$ cat config.mk
export PLATFORM = ihp-sg13g2
export DESIGN_NAME = nibble_assembler_flat
export DESIGN_NICKNAME = d
export VERILOG_FILES = /design/src/rtl/nibble_assembler_if.sv /design/src/rtl/nibble_assembler.sv /design/src/flat_wrapper.sv
export SDC_FILE = /design/constraint.sdc
export NUM_CORES = 1
export LEC_CHECK = 0
export ABC_AREA = 0
export BUFFER_PORTS_ARGS = -buffer_cell sg13g2_buf_2
export CELL_PAD_IN_SITES_DETAIL_PLACEMENT = 0
export CELL_PAD_IN_SITES_GLOBAL_PLACEMENT = 2
export CORE_AREA = 18 18 89 92
export CTS_CLUSTER_DIAMETER = 30
export DETAILED_ROUTE_END_ITERATION = 12
export DIE_AREA = 0 0 107 110
export PLACE_DENSITY = 0.83
export RECOVER_POWER = 100
export REMOVE_ABC_BUFFERS = 1
export SLEW_MARGIN = 30
export SYNTH_ARGS = -nofsm -noshare
export SYNTH_HDL_FRONTEND = slang
export SYNTH_SLANG_ARGS = --single-unit
$ cat constraint.sdc
create_clock -name clk -period 1.2 [get_ports clk]
set_clock_uncertainty 0.15 [all_clocks]
set_input_delay 0.12 -clock clk [delete_from_list [all_inputs] [get_ports clk]]
set_output_delay 0.12 -clock clk [all_outputs]
set_load 0.05 [all_outputs]
$ cat src/rtl/nibble_assembler_if.sv
// rtl/nibble_assembler_if.sv - serial-in / word-out handshake bundle for nibble_assembler
interface nibble_assembler_if #(
    parameter int WIDTH = 4
);
    logic             s_valid;
    logic             s_data;
    logic             s_sync;
    logic             s_ready;
    logic             m_valid;
    logic             m_ready;
    logic [WIDTH-1:0] m_data;
    logic             m_load;
    logic             err_frame;
    logic [7:0]       err_cnt;

    modport slave (
        input  s_valid, s_data, s_sync, m_ready,
        output s_ready, m_valid, m_data, m_load, err_frame, err_cnt
    );

    modport master (
        output s_valid, s_data, s_sync, m_ready,
        input  s_ready, m_valid, m_data, m_load, err_frame, err_cnt
    );
endinterface

$ cat src/rtl/nibble_assembler.sv
// rtl/nibble_assembler.sv - framed serial-to-parallel word assembler with one-entry output buffer
module nibble_assembler #(
    parameter int WIDTH     = 4,
    parameter bit MSB_FIRST = 1'b1
) (
    input  logic               clk,
    input  logic               rst_n,
    nibble_assembler_if.slave  bus
);
    localparam int CW = $clog2(WIDTH);
    localparam logic [CW-1:0] LAST = CW'(WIDTH - 1);

    typedef enum logic {SEARCH, COLLECT} state_e;

    state_e           state_q, state_d;
    logic [CW-1:0]    cnt_q, cnt_d;
    logic [WIDTH-1:0] shift_q, shift_d;
    logic             m_valid_q, m_valid_d;
    logic [WIDTH-1:0] m_data_q, m_data_d;
    logic             err_frame_q, err_frame_d;
    logic [7:0]       err_cnt_q, err_cnt_d;

    logic             s_ready;
    logic             accept;
    logic             m_load;
    logic [WIDTH-1:0] placed;
    logic [WIDTH-1:0] first;
    logic             word_done;

    always_comb begin
        // Only the bit that would complete a word must wait for a full buffer to drain.
        s_ready = !(state_q == COLLECT && cnt_q == LAST && m_valid_q && !bus.m_ready);
        accept  = bus.s_valid & s_ready;
        m_load  = m_valid_q & bus.m_ready;
        first   = {{(WIDTH-1){1'b0}}, bus.s_data};

        if (MSB_FIRST) begin
            placed = {shift_q[WIDTH-2:0], bus.s_data};
        end else begin
            placed = shift_q;
            placed[cnt_q] = bus.s_data;
        end

        state_d     = state_q;
        cnt_d       = cnt_q;
        shift_d     = shift_q;
        m_valid_d   = m_valid_q;
        m_data_d    = m_data_q;
        err_frame_d = 1'b0;
        err_cnt_d   = err_cnt_q;
        word_done   = 1'b0;

        if (accept) begin
            if (state_q == SEARCH) begin
                if (bus.s_sync) begin
                    shift_d = first;
                    cnt_d   = CW'(1);
                    state_d = COLLECT;
                end
            end else if (bus.s_sync && cnt_q != '0) begin
                // Misaligned sync: drop the partial word and restart on this bit.
                shift_d     = first;
                cnt_d       = CW'(1);
                err_frame_d = 1'b1;
                if (err_cnt_q != 8'hFF) begin
                    err_cnt_d = err_cnt_q + 8'd1;
                end
            end else if (cnt_q == LAST) begin
                shift_d   = placed;
                cnt_d     = '0;
                word_done = 1'b1;
            end else begin
                shift_d = placed;
                cnt_d   = cnt_q + CW'(1);
            end
        end

        if (word_done) begin
            m_valid_d = 1'b1;
            m_data_d  = placed;
        end else if (m_load) begin
            m_valid_d = 1'b0;
        end
    end

    always_ff @(posedge clk or negedge rst_n) begin
        if (!rst_n) begin
            state_q     <= SEARCH;
            cnt_q       <= '0;
            shift_q     <= '0;
            m_valid_q   <= 1'b0;
            m_data_q    <= '0;
            err_frame_q <= 1'b0;
            err_cnt_q   <= 8'd0;
        end else begin
            state_q     <= state_d;
            cnt_q       <= cnt_d;
            shift_q     <= shift_d;
            m_valid_q   <= m_valid_d;
            m_data_q    <= m_data_d;
            err_frame_q <= err_frame_d;
            err_cnt_q   <= err_cnt_d;
        end
    end

    assign bus.s_ready   = s_ready;
    assign bus.m_valid   = m_valid_q;
    assign bus.m_data    = m_data_q;
    assign bus.m_load    = m_load;
    assign bus.err_frame = err_frame_q;
    assign bus.err_cnt   = err_cnt_q;
endmodule

$ cat src/flat_wrapper.sv
// flat-port wrapper written by rule: the top's interface ports become plain ports
module nibble_assembler_flat 
#(
    parameter int WIDTH     = 4,
    parameter bit MSB_FIRST = 1'b1
)
  (clk, rst_n, bus_s_valid, bus_s_data, bus_s_sync, bus_m_ready, bus_s_ready, bus_m_valid, bus_m_data, bus_m_load, bus_err_frame, bus_err_cnt);
  nibble_assembler_if #(.WIDTH(WIDTH)) bus_i ();
  input  logic clk;
  input  logic rst_n;
  input wire logic [$bits(bus_i.s_valid)-1:0] bus_s_valid;
  input wire logic [$bits(bus_i.s_data)-1:0] bus_s_data;
  input wire logic [$bits(bus_i.s_sync)-1:0] bus_s_sync;
  input wire logic [$bits(bus_i.m_ready)-1:0] bus_m_ready;
  output wire logic [$bits(bus_i.s_ready)-1:0] bus_s_ready;
  output wire logic [$bits(bus_i.m_valid)-1:0] bus_m_valid;
  output wire logic [$bits(bus_i.m_data)-1:0] bus_m_data;
  output wire logic [$bits(bus_i.m_load)-1:0] bus_m_load;
  output wire logic [$bits(bus_i.err_frame)-1:0] bus_err_frame;
  output wire logic [$bits(bus_i.err_cnt)-1:0] bus_err_cnt;
  assign bus_i.s_valid = bus_s_valid;
  assign bus_i.s_data = bus_s_data;
  assign bus_i.s_sync = bus_s_sync;
  assign bus_i.m_ready = bus_m_ready;
  assign bus_s_ready = bus_i.s_ready;
  assign bus_m_valid = bus_i.m_valid;
  assign bus_m_data = bus_i.m_data;
  assign bus_m_load = bus_i.m_load;
  assign bus_err_frame = bus_i.err_frame;
  assign bus_err_cnt = bus_i.err_cnt;
  nibble_assembler #(.WIDTH(WIDTH), .MSB_FIRST(MSB_FIRST)) u_core (.clk(clk), .rst_n(rst_n), .bus(bus_i));
endmodule
$ cat ihp-sg13g2_excerpts/config.mk
# Excerpt of ihp-sg13g2/config.mk
# The design's config.mk overrides what is set with ?=.
export DONT_USE_CELLS += \
sg13g2_lgcp_1 \
sg13g2_sighold \
sg13g2_slgcp_1 \
sg13g2_dfrbp_2
export CORE_MARGIN ?= 17.5
export PLACE_DENSITY ?= 0.65
export MIN_ROUTING_LAYER    ?= Metal2
export MAX_ROUTING_LAYER    ?= Metal5
$ cat ihp-sg13g2_excerpts/tech.lef
# Excerpt of ihp-sg13g2/lef/sg13g2_tech.lef
LAYER Metal1
  TYPE ROUTING ;
  DIRECTION HORIZONTAL ;
  PITCH 0.42 ;
  WIDTH 0.16 ;
END Metal1
LAYER Metal2
  TYPE ROUTING ;
  DIRECTION VERTICAL ;
  PITCH 0.48 ;
  WIDTH 0.20 ;
END Metal2
LAYER Metal3
  TYPE ROUTING ;
  DIRECTION HORIZONTAL ;
  PITCH 0.42 ;
  WIDTH 0.20 ;
END Metal3
LAYER Metal4
  TYPE ROUTING ;
  DIRECTION VERTICAL ;
  PITCH 0.48 ;
  WIDTH 0.20 ;
END Metal4
LAYER Metal5
  TYPE ROUTING ;
  DIRECTION HORIZONTAL ;
  PITCH 0.42 ;
  WIDTH 0.20 ;
END Metal5
# Excerpt of ihp-sg13g2/lef/sg13g2_stdcell.lef
SITE CoreSite
  CLASS CORE ;
  SIZE 0.48 BY 3.78 ;
END CoreSite
$ cat ihp-sg13g2_excerpts/setRC.tcl
# Excerpt of ihp-sg13g2/setRC.tcl
# kohm/um and pF/um, for estimates until the routed wires are extracted.
set_layer_rc -layer Metal2 -resistance 2.53519E-03 -capacitance 1.69121E-04
set_layer_rc -layer Metal3 -resistance 1.54329E-03 -capacitance 1.82832E-04
set_layer_rc -layer Metal4 -resistance 6.31424E-04 -capacitance 1.66454E-04
set_layer_rc -layer Metal5 -resistance 6.84051E-04 -capacitance 8.57431E-05
set_wire_rc -signal -resistance 2.07259E-03 -capacitance 1.73072E-04
set_wire_rc -clock -resistance 2.48603E-03 -capacitance 1.44812E-04
$ cat ihp-sg13g2_excerpts/cells.lib
/* Parts of the Liberty data used for synthesis and timing (excerpt, values as in the source).
   Cells: for some kinds of gate, the type with the most total area after synthesis (run 1). It also
   covers part of the worst setup path after synthesis (run 1). Some of that path's arcs have their
   delay table, with only the index points near the path's slews and loads. Where several tables fit
   an arc's edges, the slowest sets its delay; tables that set no delay on this path are left out.
   The other tables are samples, cut to their first index points. Everything else is left out. */
/* ihp-sg13g2/lib/sg13g2_stdcell_typ_1p20V_25C.lib */
library (sg13g2_stdcell_typ_1p20V_25C) {
  delay_model : table_lookup;
  capacitive_load_unit (1,pf);
  leakage_power_unit : "1pW";
  time_unit : "1ns";
  voltage_unit : "1V";
  nom_temperature : 25;
  nom_voltage : 1.2;
  operating_conditions (sg13g2_stdcell_typ_1p20V_25C) {
    process : 1;
    temperature : 25;
    voltage : 1.2;
  }
  lu_table_template (TIMING_DELAY_7x7ds1) {
    variable_1 : input_net_transition;
    variable_2 : total_output_net_capacitance;
  }
  power_lut_template (passive_POWER_7x1ds1) {
    variable_1 : input_transition_time;
  }
  cell (sg13g2_dfrbpq_1) {
    area : 48.9888;
    cell_leakage_power : 510.516;
    pin (Q) {
      direction : "output";
      function : "IQ";
      timing () {
        related_pin : "CLK";
        timing_sense : non_unate;
        timing_type : rising_edge;
        cell_rise (TIMING_DELAY_7x7ds1) {
          index_1 ("0.0186, 0.0966");
          index_2 ("0.039, 0.0648");
          values ( \
            "0.264872, 0.336742", \
            "0.303134, 0.374646" \
          );
        }
      }
    }
    pin (CLK) {
      direction : "input";
      capacitance : 0.00276968;
      rise_capacitance : 0.00296935;
      fall_capacitance : 0.00253673;
      internal_power () {
        rise_power (passive_POWER_7x1ds1) {
          index_1 ("0.0186, 0.0966, 0.174");
          values ( \
            "0.0110468, 0.0106605, 0.0106869" \
          );
        }
      }
    }
    pin (D) {
      direction : "input";
      capacitance : 0.00141962;
      rise_capacitance : 0.00140953;
      fall_capacitance : 0.00142972;
    }
    pin (RESET_B) {
      direction : "input";
      capacitance : 0.00508666;
      rise_capacitance : 0.00509659;
      fall_capacitance : 0.00507838;
    }
    ff (IQ,IQN) {
      clear : "RESET_B'";
      clocked_on : "CLK";
      next_state : "D";
    }
  }
  cell (sg13g2_inv_1) {
    area : 5.4432;
    cell_leakage_power : 63.0032;
    pin (Y) {
      direction : "output";
      function : "!(A)";
    }
    pin (A) {
      direction : "input";
      capacitance : 0.00286745;
      rise_capacitance : 0.0029192;
      fall_capacitance : 0.00281571;
    }
  }
  cell (sg13g2_mux2_1) {
    area : 18.144;
    cell_leakage_power : 246.339;
    pin (X) {
      direction : "output";
      function : "(!S*A0)+(S*A1)";
      timing () {
        related_pin : "S";
        timing_sense : negative_unate;
        timing_type : combinational;
        when : "(A0 * !A1)";
        cell_rise (TIMING_DELAY_7x7ds1) {
          index_1 ("0.0186, 0.0966, 0.174");
          index_2 ("0.001, 0.0234");
          values ( \
            "0.115562, 0.184804", \
            "0.148863, 0.218209", \
            "0.169573, 0.238893" \
          );
        }
      }
    }
    pin (A0) {
      direction : "input";
      capacitance : 0.00278055;
      rise_capacitance : 0.00282301;
      fall_capacitance : 0.00273808;
    }
    pin (A1) {
      direction : "input";
      capacitance : 0.00288461;
      rise_capacitance : 0.0029269;
      fall_capacitance : 0.00284232;
    }
    pin (S) {
      direction : "input";
      capacitance : 0.00505031;
      rise_capacitance : 0.00509659;
      fall_capacitance : 0.00500403;
    }
  }
  cell (sg13g2_nand2_1) {
    area : 7.2576;
    cell_leakage_power : 81.2456;
    pin (Y) {
      direction : "output";
      function : "!(A*B)";
    }
    pin (A) {
      direction : "input";
      capacitance : 0.00288593;
      rise_capacitance : 0.00292764;
      fall_capacitance : 0.00284422;
    }
    pin (B) {
      direction : "input";
      capacitance : 0.00297812;
      rise_capacitance : 0.00309603;
      fall_capacitance : 0.0028602;
    }
  }
  cell (sg13g2_nand4_1) {
    area : 10.8864;
    pin (Y) {
      direction : "output";
      function : "!(A*B*C*D)";
      timing () {
        related_pin : "D";
        timing_sense : negative_unate;
        timing_type : combinational;
        cell_fall (TIMING_DELAY_7x7ds1) {
          index_1 ("0.0186, 0.0966, 0.174");
          index_2 ("0.039, 0.0648");
          values ( \
            "0.383439, 0.585524", \
            "0.412895, 0.615797", \
            "0.436884, 0.639755" \
          );
        }
      }
    }
    pin (A) {
      direction : "input";
      capacitance : 0.00287103;
      rise_capacitance : 0.00290247;
      fall_capacitance : 0.00283958;
    }
    pin (B) {
      direction : "input";
      capacitance : 0.00301034;
      rise_capacitance : 0.00310698;
      fall_capacitance : 0.00291369;
    }
    pin (C) {
      direction : "input";
      capacitance : 0.00302907;
      rise_capacitance : 0.00313842;
      fall_capacitance : 0.00291972;
    }
    pin (D) {
      direction : "input";
      capacitance : 0.00299934;
      rise_capacitance : 0.00312127;
      fall_capacitance : 0.00287742;
    }
  }
  cell (sg13g2_nor2b_1) {
    area : 9.072;
    pin (Y) {
      direction : "output";
      function : "!(A+!B_N)";
      timing () {
        related_pin : "B_N";
        timing_sense : positive_unate;
        timing_type : combinational;
        cell_fall (TIMING_DELAY_7x7ds1) {
          index_1 ("0.3294, 0.6408, 1.263");
          index_2 ("0.001, 0.0234");
          values ( \
            "0.141796, 0.200574", \
            "0.180153, 0.243676", \
            "0.227179, 0.300972" \
          );
        }
      }
    }
    pin (A) {
      direction : "input";
      capacitance : 0.00292348;
      rise_capacitance : 0.00299738;
      fall_capacitance : 0.00284958;
    }
    pin (B_N) {
      direction : "input";
      capacitance : 0.00226593;
      rise_capacitance : 0.00229613;
      fall_capacitance : 0.00223574;
    }
  }
  cell (sg13g2_nor2b_2) {
    area : 12.7008;
    pin (Y) {
      direction : "output";
      function : "!(A+!B_N)";
      timing () {
        related_pin : "B_N";
        timing_sense : positive_unate;
        timing_type : combinational;
        cell_rise (TIMING_DELAY_7x7ds1) {
          index_1 ("0.0966, 0.174, 0.3294, 0.6408");
          index_2 ("0.001, 0.0468, 0.078");
          values ( \
            "0.116584, 0.252127, 0.34221", \
            "0.14183, 0.278166, 0.368214", \
            "0.178896, 0.316831, 0.406917", \
            "0.230183, 0.372619, 0.462722" \
          );
        }
      }
    }
    pin (A) {
      direction : "input";
      capacitance : 0.00567165;
      rise_capacitance : 0.00582798;
      fall_capacitance : 0.00551533;
    }
    pin (B_N) {
      direction : "input";
      capacitance : 0.00268047;
      rise_capacitance : 0.00272502;
      fall_capacitance : 0.00263592;
    }
  }
  cell (sg13g2_o21ai_1) {
    area : 9.072;
    cell_leakage_power : 126.64;
    pin (Y) {
      direction : "output";
      function : "!((A1+A2)*B1)";
    }
    pin (A1) {
      direction : "input";
      capacitance : 0.00337155;
      rise_capacitance : 0.00346418;
      fall_capacitance : 0.00327892;
    }
    pin (A2) {
      direction : "input";
      capacitance : 0.0033406;
      rise_capacitance : 0.00352754;
      fall_capacitance : 0.00315366;
    }
    pin (B1) {
      direction : "input";
      capacitance : 0.00320963;
      rise_capacitance : 0.00329962;
      fall_capacitance : 0.00311964;
    }
  }
}
; Use of the excerpt's cells after synthesis (run 1)
[synth_cell_usage]
columns = cell_type, count, area_um2
row1 = dfrbpq_1, 20, 979.8
row2 = mux2_1, 10, 181.4
row3 = o21ai_1, 9, 81.6
row4 = nand2_1, 9, 65.3
row5 = inv_1, 8, 43.5
row6 = nand4_1, 4, 43.5
row7 = nor2b_2, 1, 12.7
row8 = nor2b_1, 1, 9.1
row9 = types not in the excerpt (16), 31, 319.3
row10 = all cells, 93, 1736.4

; Cell delays on the worst setup path before layout (run 1)
; No wires, ideal clock.
[synth_launch]
path_type = register to register
launch_clock_arrival_ns = 0.0000
[synth_path_arcs]
columns = cell_type, arc, edge_in_out, input_slew_ns, fanout, load_pF, cell_delay_ns, t_out_ns
row1 = dfrbpq_1, CLK -> Q, rise -> rise, 0.0000, 4, 0.0584, 0.3099, 0.3099
row2 = nor2b_2, B_N -> Y, rise -> rise, 0.2434, 5, 0.0141, 0.1976, 0.5075
row3 = nand4_1, D -> Y, rise -> fall, 0.0795, 2, 0.0522, 0.5104, 1.0180
row4 = nor2b_1, B_N -> Y, fall -> fall, 0.5827, 3, 0.0113, 0.2018, 1.2198
row5 = mux2_1, S -> X, fall -> rise, 0.0612, 1, 0.0014, 0.1350, 1.3548
[synth_path_end]
arrival_time_ns = 1.3548
required_ns = 0.9327
slack_ns = -0.4221

==> flow_summary.toml, run 1 <==
[detailed_routing]
antenna_left = 0
drt-initial-drc-count = 28
post-route-drc-count = 0
finalWirelength_mm = 2.98
detailedRoute.firstPassIterationCount = 3
routedWlPerCell_um = 22.4
routed_via_density = 5.75
vias = 765

[global_route]
global_route.usage.total_pct = 3.68
grt_first_pass_wirelength_mm = 4.64
total_congestion_overflow = 0
grt_max_degree = 9
first_global_vias = 755
initial_antenna_violation_count = 0

[pwr]
pwr_density_cell_nw_per_um2 = 1010
leakage_dissipation_nw = 192
irDropWorstVdd_uv = 6330

[cells_and_area]
n_antenna_cell = 0
regArea_um2 = 980
layout-drive-gt1-share_pct = 12.8
layout-area-overhead-vs-synth_pct = 22.2
count_of_filler_cells_inserted_in_the_layout = 323
layout.nets = 141
multi_input_area_um2 = 700
finish.instance_area_um2 = 2120

[cts]
tritoncts = "done"
tritoncts.num_buffers = 5
worstSkewPairLatency_ps = 190
clockRootBuffer = "sg13g2_buf_4"
clk_pin_slew_worst_paths_ps = 40
clock_tree.buffer_depth = 2
clock_sink_count = 20
cts_max_level = 2

[placement]
placedInstanceArea_um2 = 1980
buffer_ports.inserted = 21
place.gp.congestion = 0.476
dpl.hpwl_mm = 2.27

[floorplanning]
die-height_um = 110
dieArea_um2 = 11800
initial_utilization_pct = 34.3
n_tap_cell = 0
floorplan.rows = 19
fp.coreArea_um2 = 5070
num_io_pins = 22
chipWidth_um = 107

[timing]
worst_slew_margin_rel_pct = 90.0
setup_total_negative_slack_ps = 0
timing.fmax_ghz = 0.874
min_cycle_time_layout_ps = 1140
setup_repair_after_global_routing_missed_its_margin = "no"
final-hold-violation-count = 0
final_min_period_over_clock_period_pct = 95.4
final-max-slew-violation-count = 0
setup_viol = 0
tightest_slew_ps = 252
number_of_max_fanout_violations_in_the_final_report = 0

[worst_hold_path]
hp-start = "bus_s_valid"
min_delay_worst_endpoint = "u_core.cnt_q[0]$_DFFE_PN0P_"
hold_path.class = "primary input to register"
holdPathStages = 3

[run_status]
run_status = "completed"

[yosys]
synthesis.area_um2 = 1740
syn-instance-count = 93
postSynthAreaPerCell_um2 = 18.7
synth.yosys.seq_area_share_pct = 56.4
ys_ff_latch = 20
synthesis.yosys.warnings = 1
synth_cell_type_count = 24

[run]
cap_viol_max_count = 0

[worst_setup_path]
timing.setup.critical_path_class = "register to register"
r2r_slack_ps = 60
r2r_end = "u_core.bus.m_data[1]$_DFFE_PN0P_"
crit_path_top_delay_cell = "sg13g2_dfrbpq_1"
path_cells = "nor2b_2 > a21o_1 > nor3_2 > buf_8 > mux2_1"
cp-start-kind = "register"
worst_ep_arrival_time_ps = 1060
timing.critical_path.required_ps = 1120
critical_path.max_stage_delay_ps = 200
worstRegToRegCells = 5
worst_setup_path_end_kind = "register"
critical_path.reg2reg.startpoint = "u_core.bus.m_valid$_DFFE_PN0P_"
crit_fanout = 6
cell usage in the layout (no fill, tap or decap):
cell / synthesis / layout
sg13g2_buf_4: 1 / 6
sg13g2_nor2_2: 1 / 1
sg13g2_o21ai_1: 9 / 9
sg13g2_nor3_2: 1 / 1
sg13g2_buf_1: 0 / 29
sg13g2_mux2_1: 10 / 10
sg13g2_dlygate4sd3_1: 0 / 1
sg13g2_buf_8: 0 / 2
sg13g2_nand3_1: 6 / 6
sg13g2_nor2_1: 2 / 2
sg13g2_buf_2: 1 / 4
sg13g2_and2_1: 2 / 2
sg13g2_a21oi_1: 4 / 4
sg13g2_xor2_1: 1 / 1
sg13g2_nand2b_1: 1 / 1
sg13g2_or2_2: 1 / 1
sg13g2_inv_1: 8 / 8
sg13g2_or2_1: 1 / 1
sg13g2_nand4_1: 4 / 4
sg13g2_nand2_1: 9 / 9
sg13g2_nor2b_1: 1 / 1
sg13g2_dfrbpq_1: 20 / 20
sg13g2_nor4_2: 0 / 1
sg13g2_nor4_1: 2 / 1
sg13g2_a21o_1: 3 / 3
sg13g2_nor2b_2: 1 / 1
sg13g2_xnor2_1: 1 / 1
sg13g2_nor3_1: 3 / 3
cells in the mapped netlist, drive strengths merged:
cell    number  area, µm²
dfrbpq      20        980
mux2        10        181
nand2        9       65.3
o21ai        9       81.6
inv          8       43.5
nand3        6       54.4
a21oi        4       36.3
nand4        4       43.5
nor3         4       43.5
a21o         3       38.1
nor2         3       25.4
and2         2       18.1
buf          2       23.6
nor2b        2       21.8
nor4         2       21.8
or2          2       20.0
nand2b       1       9.07
xnor2        1       14.5
xor2         1       14.5
per-stage QoR:
step           cells  setup slack, ps  hold slack, ps  util [%]  power, mW
3_5_place_dp     123             48.6             151      39.2       1.87
5_1_grt          133             2.66            5.94      41.9       2.23
6_report         133             55.2            7.18      41.9       2.13
2_1_floorplan     91             -422            51.3         -       1.65
4_1_cts          129             38.9            1.77      40.9       2.17
3_3_place_gp     123             78.2             143      39.2       1.86
what timing repair did:
item,CTS,global route
endpoints found under the setup margin,0,9
hold endpoints to repair,2,0
hold buffers,1,0
gates resized for setup,0,2
setup buffers,0,4
registers in the layout, indices dropped and copies added (netlist names):
register              count
u_core.bus.err_frame      1
u_core.state_q            1
u_core.bus.err_cnt        8
u_core.bus.m_valid        1
u_core.cnt_q              2
u_core.shift_q            3
u_core.bus.m_data         4
cell type report:
cell class / count / share of cell area (%)
inverters: 8 / 2.05
flip-flops and latches: 20 / 46.2
multi-input cells: 63 / 33.0
clock buffers: 5 / 3.42
repair buffers: 37 / 15.3
kinds of logic (layout without fill, tap and decap cells):
family | after synthesis | after routing | share of synthesized area (%)
xor gates and xnor gates | 2 | 2 | 1.67
DFF | 20 | 20 | 56.4
and+or+nand+nor | 35 | 35 | 18.6
AOI/OAI and AO/OA | 16 | 16 | 8.99
buffers and inverters | 10 | 50 | 3.87
muxes | 10 | 10 | 10.4
power breakdown:
| part | switching [mW] | internal (mW) |
|---|---|---|
| clock network | 0.146 | 0.153 |
| logic | 0.427 | 0.194 |
| registers | 0.0806 | 1.13 |
layer usage:
metal,wire length (µm),vias to the layer above,GRT usage (%),share of wire (%)
Metal1,-,422,-,-
Metal2,1480,343,8.57,50
Metal3,1500,0,6.32,50
Metal4,0,0,0,0
Metal5,0,-,0,0
critical path: cells and delay by family, from the launching register on:
family / cells / cell delay [ps]
AND/OR/NAND/NOR: 2 / 240
AO/OA/AOI/OAI: 1 / 180
buffers and inverters: 1 / 110
flip-flops: 1 / 200
multiplexers: 1 / 150
worst max path at each step:
stage	start	end	slack, ps	cells past startpoint
2_1_floorplan	u_core.bus.m_valid$_DFFE_PN0P_	u_core.shift_q[0]$_DFFE_PN0P_	-420	4
3_3_place_gp	u_core.bus.m_valid$_DFFE_PN0P_	u_core.bus.err_cnt[3]$_DFFE_PN0P_	80	4
3_5_place_dp	u_core.bus.m_valid$_DFFE_PN0P_	u_core.bus.m_data[1]$_DFFE_PN0P_	50	4
4_1_cts	u_core.bus.m_valid$_DFFE_PN0P_	u_core.bus.m_data[1]$_DFFE_PN0P_	40	4
5_1_grt	u_core.bus.m_valid$_DFFE_PN0P_	u_core.bus.m_data[1]$_DFFE_PN0P_	3	5
6_report	u_core.bus.m_valid$_DFFE_PN0P_	u_core.bus.m_data[1]$_DFFE_PN0P_	60	5
Power figures use the tool's default switching activity.
==> run 2: changes to the inputs <==
- CORE_AREA: 18 18 89 92 -> 18 18 93 96
- DIE_AREA: 0 0 107 110 -> 0 0 111 114
- PLACE_DENSITY: 0.83 -> 0.78
- clock period: 1.2 -> 0.9 ns (I/O delays scaled with it)
==> run 2 against run 1 <==
Against the previous run: largest cell class unchanged; combinational power is 95% higher; count of clock-buffer cells in the layout stayed put; total power up 50%; via count grew 12%; cell area up 23%; worst hold slack improved by 61 ps; critical path type unchanged; first-iteration DRC count rose to 2.8 times the previous value; the flow now finishes with violations (negative setup slack).
==> flow_summary.toml, run 2 (synthesis results as in run 1) <==
[worst_setup_path]
crit_fanout = 5
r2r_end = "u_core.bus.m_data[0]$_DFFE_PN0P_"
critical_path.reg2reg.startpoint = "u_core.bus.m_valid$_DFFE_PN0P_"
crit_start = "u_core.bus.m_valid$_DFFE_PN0P_"
worst_ep_arrival_time_ps = 1070
critical_path.max_stage_delay_ps = 190
crit_path_top_delay_cell = "sg13g2_dfrbpq_2"
timing.setup.critical_path_class = "register to register"
worstRegToRegCells = 6
r2r_slack_ps = -250
critPathCapture = "u_core.bus.m_data[0]$_DFFE_PN0P_"
path_cells = "nor2b_2 > buf_1 > a21o_2 > nor3_2 > buf_8 > mux2_1"
worst_setup_path_end_kind = "register"
timing.critical_path.required_ps = 820
cp-start-kind = "register"

[detailed_routing]
detail_route.wirelength.metal2_mm = 1.99
vias = 853
metal3_length_mm = 1.56
antenna_left = 0
post-route-drc-count = 0
finalWirelength_mm = 3.61
maxUsedRoutingLayer = "Metal4"
routed_via_density = 5.36
routedWlPerCell_um = 22.7
detailedRoute.firstPassIterationCount = 4
wl_metal4_um = 63
drt-initial-drc-count = 79

[pwr]
total_power_mw = 3.19
switching_share_pct = 29.4
clock_power_share_pct = 12.4
power_report.internal_total_mw = 2.25
p_switching_mw = 0.938
leakage_dissipation_nw = 209
seq_power_share_pct = 49.7
pwr_density_cell_nw_per_um2 = 1220
power.combinational.fraction_pct = 37.9
irDropWorstVdd_uv = 7350

[cts]
cts_max_level = 2
clock_sink_count = 20
clk_pin_slew_worst_paths_ps = 40
worstSkewPairLatency_ps = 180
tritoncts = "done"
tritoncts.num_buffers = 5
clockRootBuffer = "sg13g2_buf_4"
clock_tree.buffer_depth = 2

[timing]
setup_total_negative_slack_ps = -3500
worst_hold_slack_ps = 68.3
final-hold-violation-count = 0
timing.fmax_ghz = 0.870
worst_slew_margin_rel_pct = 90.9
tightest_slew_ps = 229
setup_repair_after_global_routing_missed_its_margin = "yes"
final-max-slew-violation-count = 0
number_of_max_fanout_violations_in_the_final_report = 0
setup_viol = 36
setup_ws_ps = -249
min_cycle_time_layout_ps = 1150
final_min_period_over_clock_period_pct = 128

[floorplanning]
num_io_pins = 22
dieArea_um2 = 12700
fp.coreArea_um2 = 5620
chipWidth_um = 111
initial_utilization_pct = 30.9
die-height_um = 114
floorplan.rows = 20
n_tap_cell = 0

[run_status]
failing_checks = "negative setup slack"
run_status = "complete, but fails checks"

[worst_hold_path]
holdPathStages = 3
hold_path.class = "primary input to register"

[cells_and_area]
layout-drive-gt1-share_pct = 34.0
multi_input_area_um2 = 748
count_of_filler_cells_inserted_in_the_layout = 339
regArea_um2 = 983
layout.nets = 167
n_antenna_cell = 0
mostFrequentLayoutCells = "sg13g2_buf_1 (28), sg13g2_dfrbpq_1 (18), sg13g2_buf_2 (16)"
flip_flop_count_of_the_largest_register_after_layout = 8
layout.cells.most_common = "sg13g2_buf_1"
layout-area-overhead-vs-synth_pct = 50.4
layoutNonFillerInstCount = 159

[global_route]
first_global_vias = 905
total_congestion_overflow = 0
initial_antenna_violation_count = 0
grt_max_degree = 9
global_route.usage.total_pct = 4.22
grt_first_pass_wirelength_mm = 5.77

[placement]
dpl.hpwl_mm = 2.72
numPlacedInstances = 144
place.gp.congestion = 0.493
place_ws_ps = -200
buffer_ports.inserted = 21

[run]
cap_viol_max_count = 0
[run 2: cell types whose count changed in the layout (fill, tap and decap cells not counted), moves of 2 or more]
cell | before | now
sg13g2_nor3_1 | 3 | 1
sg13g2_dfrbpq_1 | 20 | 18
sg13g2_dfrbpq_2 | 0 | 2
sg13g2_nor3_2 | 1 | 3
sg13g2_nand2_2 | 0 | 2
sg13g2_buf_2 | 4 | 16
sg13g2_nand2_1 | 9 | 7
sg13g2_buf_8 | 2 | 15
[run 2: what timing repair did]
item / 4_1_cts / 5_1_grt
hold buffers: 2 / 0
gates resized for setup: 21 / 27
pin swaps: 11 / 6
endpoints found under the setup margin: 24 / 30
setup buffers: 10 / 3
hold endpoints to repair: 6 / 0
[run 2: layer usage]
| layer | GRT usage [%] | vias up |
|---|---|---|
| Metal1 | - | 472 |
| Metal2 | 11.0 | 369 |
| Metal3 | 6.57 | 12 |
| Metal4 | 0 | 0 |
| Metal5 | 0 | - |
[run 2: power groups by stage]
| stage | clock network [mW] | registers, mW | logic, mW |
|---|---|---|---|
| after floorplan | 0 | 1.97 | 0.227 |
| after global placement | 0 | 1.59 | 0.944 |
| after detailed placement | 0 | 1.60 | 0.964 |
| after CTS | 0.404 | 1.59 | 1.06 |
| after global routing | 0.445 | 1.61 | 1.30 |
| final | 0.396 | 1.58 | 1.21 |
[run 2: worst min-delay path by stage]
stage                     from                          endpoint  slack, ps
CTS                 bus_s_sync       u_core.cnt_q[1]$_DFFE_PN0P_         60
detailed placement  bus_s_data     u_core.shift_q[0]$_DFFE_PN0P_        140
global route        bus_s_sync       u_core.cnt_q[0]$_DFFE_PN0P_         70
global placement    bus_s_data  u_core.bus.m_data[0]$_DFFE_PN0P_        140
finish              bus_s_sync       u_core.cnt_q[1]$_DFFE_PN0P_         70
floorplan           bus_s_sync       u_core.cnt_q[1]$_DFFE_PN0P_         20
[run 2: cell type report]
cell class              count  share of cell area (%)
inverters                   8                    1.67
clock buffers               5                    2.78
multi-input cells          63                    28.6
flip-flops and latches     20                    37.7
repair buffers             63                    29.3
[run 2: critical path, delay by kind of cell, from the launching register on]
family,cells,cell delay (ps)
AO/OA/AOI/OAI,1,170
buffers and inverters,2,180
flip-flops,1,190
multiplexers,1,150
AND/OR/NAND/NOR,2,190
[run 2: through the flow]
step                      instance area, µm²  util (%)
after floorplan                         1710         -
after global placement                  2160      38.5
after detailed placement                2160      38.5
after CTS                               2460      43.7
after global routing                    2610      46.4
final                                   2610      46.4
==> run 3: changes to the inputs <==
- CORE_AREA: 18 18 93 96 -> 18 18 96 99
- DIE_AREA: 0 0 111 114 -> 0 0 114 117
- PLACE_DENSITY: 0.78 -> 0.74
==> run 3 against run 2 <==
Against the previous run: the flow still finishes with violations (negative setup slack); via count up 1.1%; register-to-register slack about the same; setup slack worse by 0.75 ps; clock power barely moved; critical path depth did not move; final cell count rose by 2.5%; die area rose by 5.4%; global-route usage decreased by 0.46 points; count of clock-buffer cells in the layout stayed put; sequential share of layout area shrank 0.13 points; largest power group unchanged; highest routed layer unchanged.
==> flow_summary.toml, run 3 (synthesis results as in run 1) <==
[worst_setup_path]
timing.setup.critical_path_class = "register to register"
cp-start-kind = "register"
r2r_slack_ps = -250
cp.buffers_inverters = 2
worst_setup_path_end_kind = "register"
worstRegToRegCells = 6
r2r_end = "u_core.bus.err_cnt[3]$_DFFE_PN0P_"
critical_path_s_most_frequent_cell = "sg13g2_buf_1"
critical_path.max_stage_delay_ps = 180
worst_ep_arrival_time_ps = 1070
crit_fanout = 3
cp_top_family = "simple AND/OR/NAND/NOR gates"
critical_path.reg2reg.startpoint = "u_core.bus.m_valid$_DFFE_PN0P_"
timing.critical_path.required_ps = 820
crit_path_top_delay_cell = "sg13g2_dfrbpq_1"
path_cells = "nor2b_2 > buf_1 > a21o_1 > buf_1 > nor4_2 > mux2_1"

[timing]
worst_slew_margin_rel_pct = 90.5
setup_repair_after_global_routing_missed_its_margin = "yes"
worst_hold_slack_ps = 6.43
final-hold-violation-count = 0
number_of_max_fanout_violations_in_the_final_report = 0
tightest_slew_ps = 238
min_cycle_time_layout_ps = 1150
timing.fmax_ghz = 0.870
setup_viol = 37
final_min_period_over_clock_period_pct = 128
final-max-slew-violation-count = 0
setup_ws_ps = -250

[floorplanning]
num_io_pins = 22
chipWidth_um = 114
die-height_um = 117
fp.coreArea_um2 = 6170
initial_utilization_pct = 28.1
dieArea_um2 = 13300
n_tap_cell = 0
floorplan.rows = 21

[cells_and_area]
finalCoreUtilization_pct = 42.4
layout.cells.most_common = "sg13g2_buf_1"
flip_flop_count_of_the_largest_register_after_layout = 8
layout-drive-gt1-share_pct = 32.5
n_antenna_cell = 0
mostFrequentLayoutCells = "sg13g2_buf_1 (34), sg13g2_buf_2 (18), sg13g2_dfrbpq_1 (18)"
layout-area-overhead-vs-synth_pct = 50.9
layout.nets = 171

[pwr]
leakage_dissipation_nw = 237
pwr_density_cell_nw_per_um2 = 1230
irDropWorstVdd_uv = 4620

[placement]
place.gp.congestion = 0.488
dpl.hpwl_mm = 2.60
buffer_ports.inserted = 21

[global_route]
first_global_vias = 896
grt_first_pass_wirelength_mm = 5.46
global_route.usage.total_pct = 3.76
total_congestion_overflow = 0
initial_antenna_violation_count = 0
grt_max_degree = 9

[detailed_routing]
finalWirelength_mm = 3.49
routed_via_density = 5.29
antenna_left = 0
routedWlPerCell_um = 21.4
post-route-drc-count = 0
drt-initial-drc-count = 56
detailedRoute.firstPassIterationCount = 4
vias = 862

[run_status]
failing_checks = "negative setup slack"
run_status = "complete, but fails checks"

[cts]
clockRootBuffer = "sg13g2_buf_4"
tritoncts.num_buffers = 5
clk_pin_slew_worst_paths_ps = 40
clock_sink_count = 20
clock_tree.buffer_depth = 2
cts_max_level = 2
tritoncts = "done"
worstSkewPairLatency_ps = 190

[worst_hold_path]
hp-start = "bus_s_sync"
min_delay_worst_endpoint = "u_core.bus.err_frame$_DFF_PN0_"
hold_path.class = "primary input to register"
holdPathStages = 3

[run]
cap_viol_max_count = 0
==> run 3: changes by cell type in the layout (fill, tap and decap cells not counted), sizes merged <==
cell / delta
buf: +4
==> run 3: worst reg2reg max path, delay by kind of cell (launching register included) <==
family                 cells  stage delay, ps
AO/OA/AOI/OAI              1             150
AND/OR/NAND/NOR            2             220
multiplexers               1             180
buffers and inverters      2             160
flip-flops                 1             180
==> run 3: cell type report <==
class	instances	area [µm²]
clock buffers	5	72.6
fillers	395	3550
inverters	8	43.5
multi-input cells	63	758
flip-flops and latches	20	983
repair buffers	67	762
==> run 3: layer usage <==
metal   track usage, %  up-vias  routed length, µm
Metal1               -      483                  -
Metal2            9.70      366               2000
Metal3            5.72       13               1450
Metal4               0        0                 46
Metal5               0        -                  0
==> run 3: worst max-delay path by stage <==
stage / slack, ps / to / depth (start not counted) / start
6_report: -250 / u_core.bus.err_cnt[3]$_DFFE_PN0P_ / 6 / u_core.bus.m_valid$_DFFE_PN0P_
5_1_grt: -350 / bus_s_ready / 5 / u_core.bus.m_valid$_DFFE_PN0P_
4_1_cts: -240 / bus_s_ready / 5 / u_core.bus.m_valid$_DFFE_PN0P_
3_5_place_dp: -190 / u_core.bus.err_cnt[1]$_DFFE_PN0P_ / 5 / u_core.cnt_q[1]$_DFFE_PN0P_
3_3_place_gp: -180 / u_core.bus.err_cnt[1]$_DFFE_PN0P_ / 5 / u_core.cnt_q[1]$_DFFE_PN0P_
2_1_floorplan: -720 / u_core.shift_q[0]$_DFFE_PN0P_ / 4 / u_core.bus.m_valid$_DFFE_PN0P_
==> run 3: power breakdown <==
part           switching, mW  internal (mW)
clock                  0.190          0.204
sequential            0.0723           1.51
combinational          0.680          0.556
==> run 3: stage by stage <==
stage / power [mW] / TNS, ps / instance area, µm² / setup WS, ps / cells
after detailed placement: 2.56 / -2510 / 2170 / -193 / 145
after CTS: 3.12 / -3010 / 2520 / -237 / 161
final: 3.22 / -3630 / 2620 / -250 / 163
after global routing: 3.37 / -5670 / 2620 / -352 / 163
after global placement: 2.55 / -2200 / 2170 / -179 / 145
after floorplan: 2.20 / -6310 / 1710 / -722 / 91
==> run 3: timing repair <==
item,in CTS,in global routing
resized for setup,28,19
endpoints found under the hold margin,6,0
hold buffers,2,0
setup buffers,9,6
endpoints found under the setup margin,23,28
pin swaps,11,5
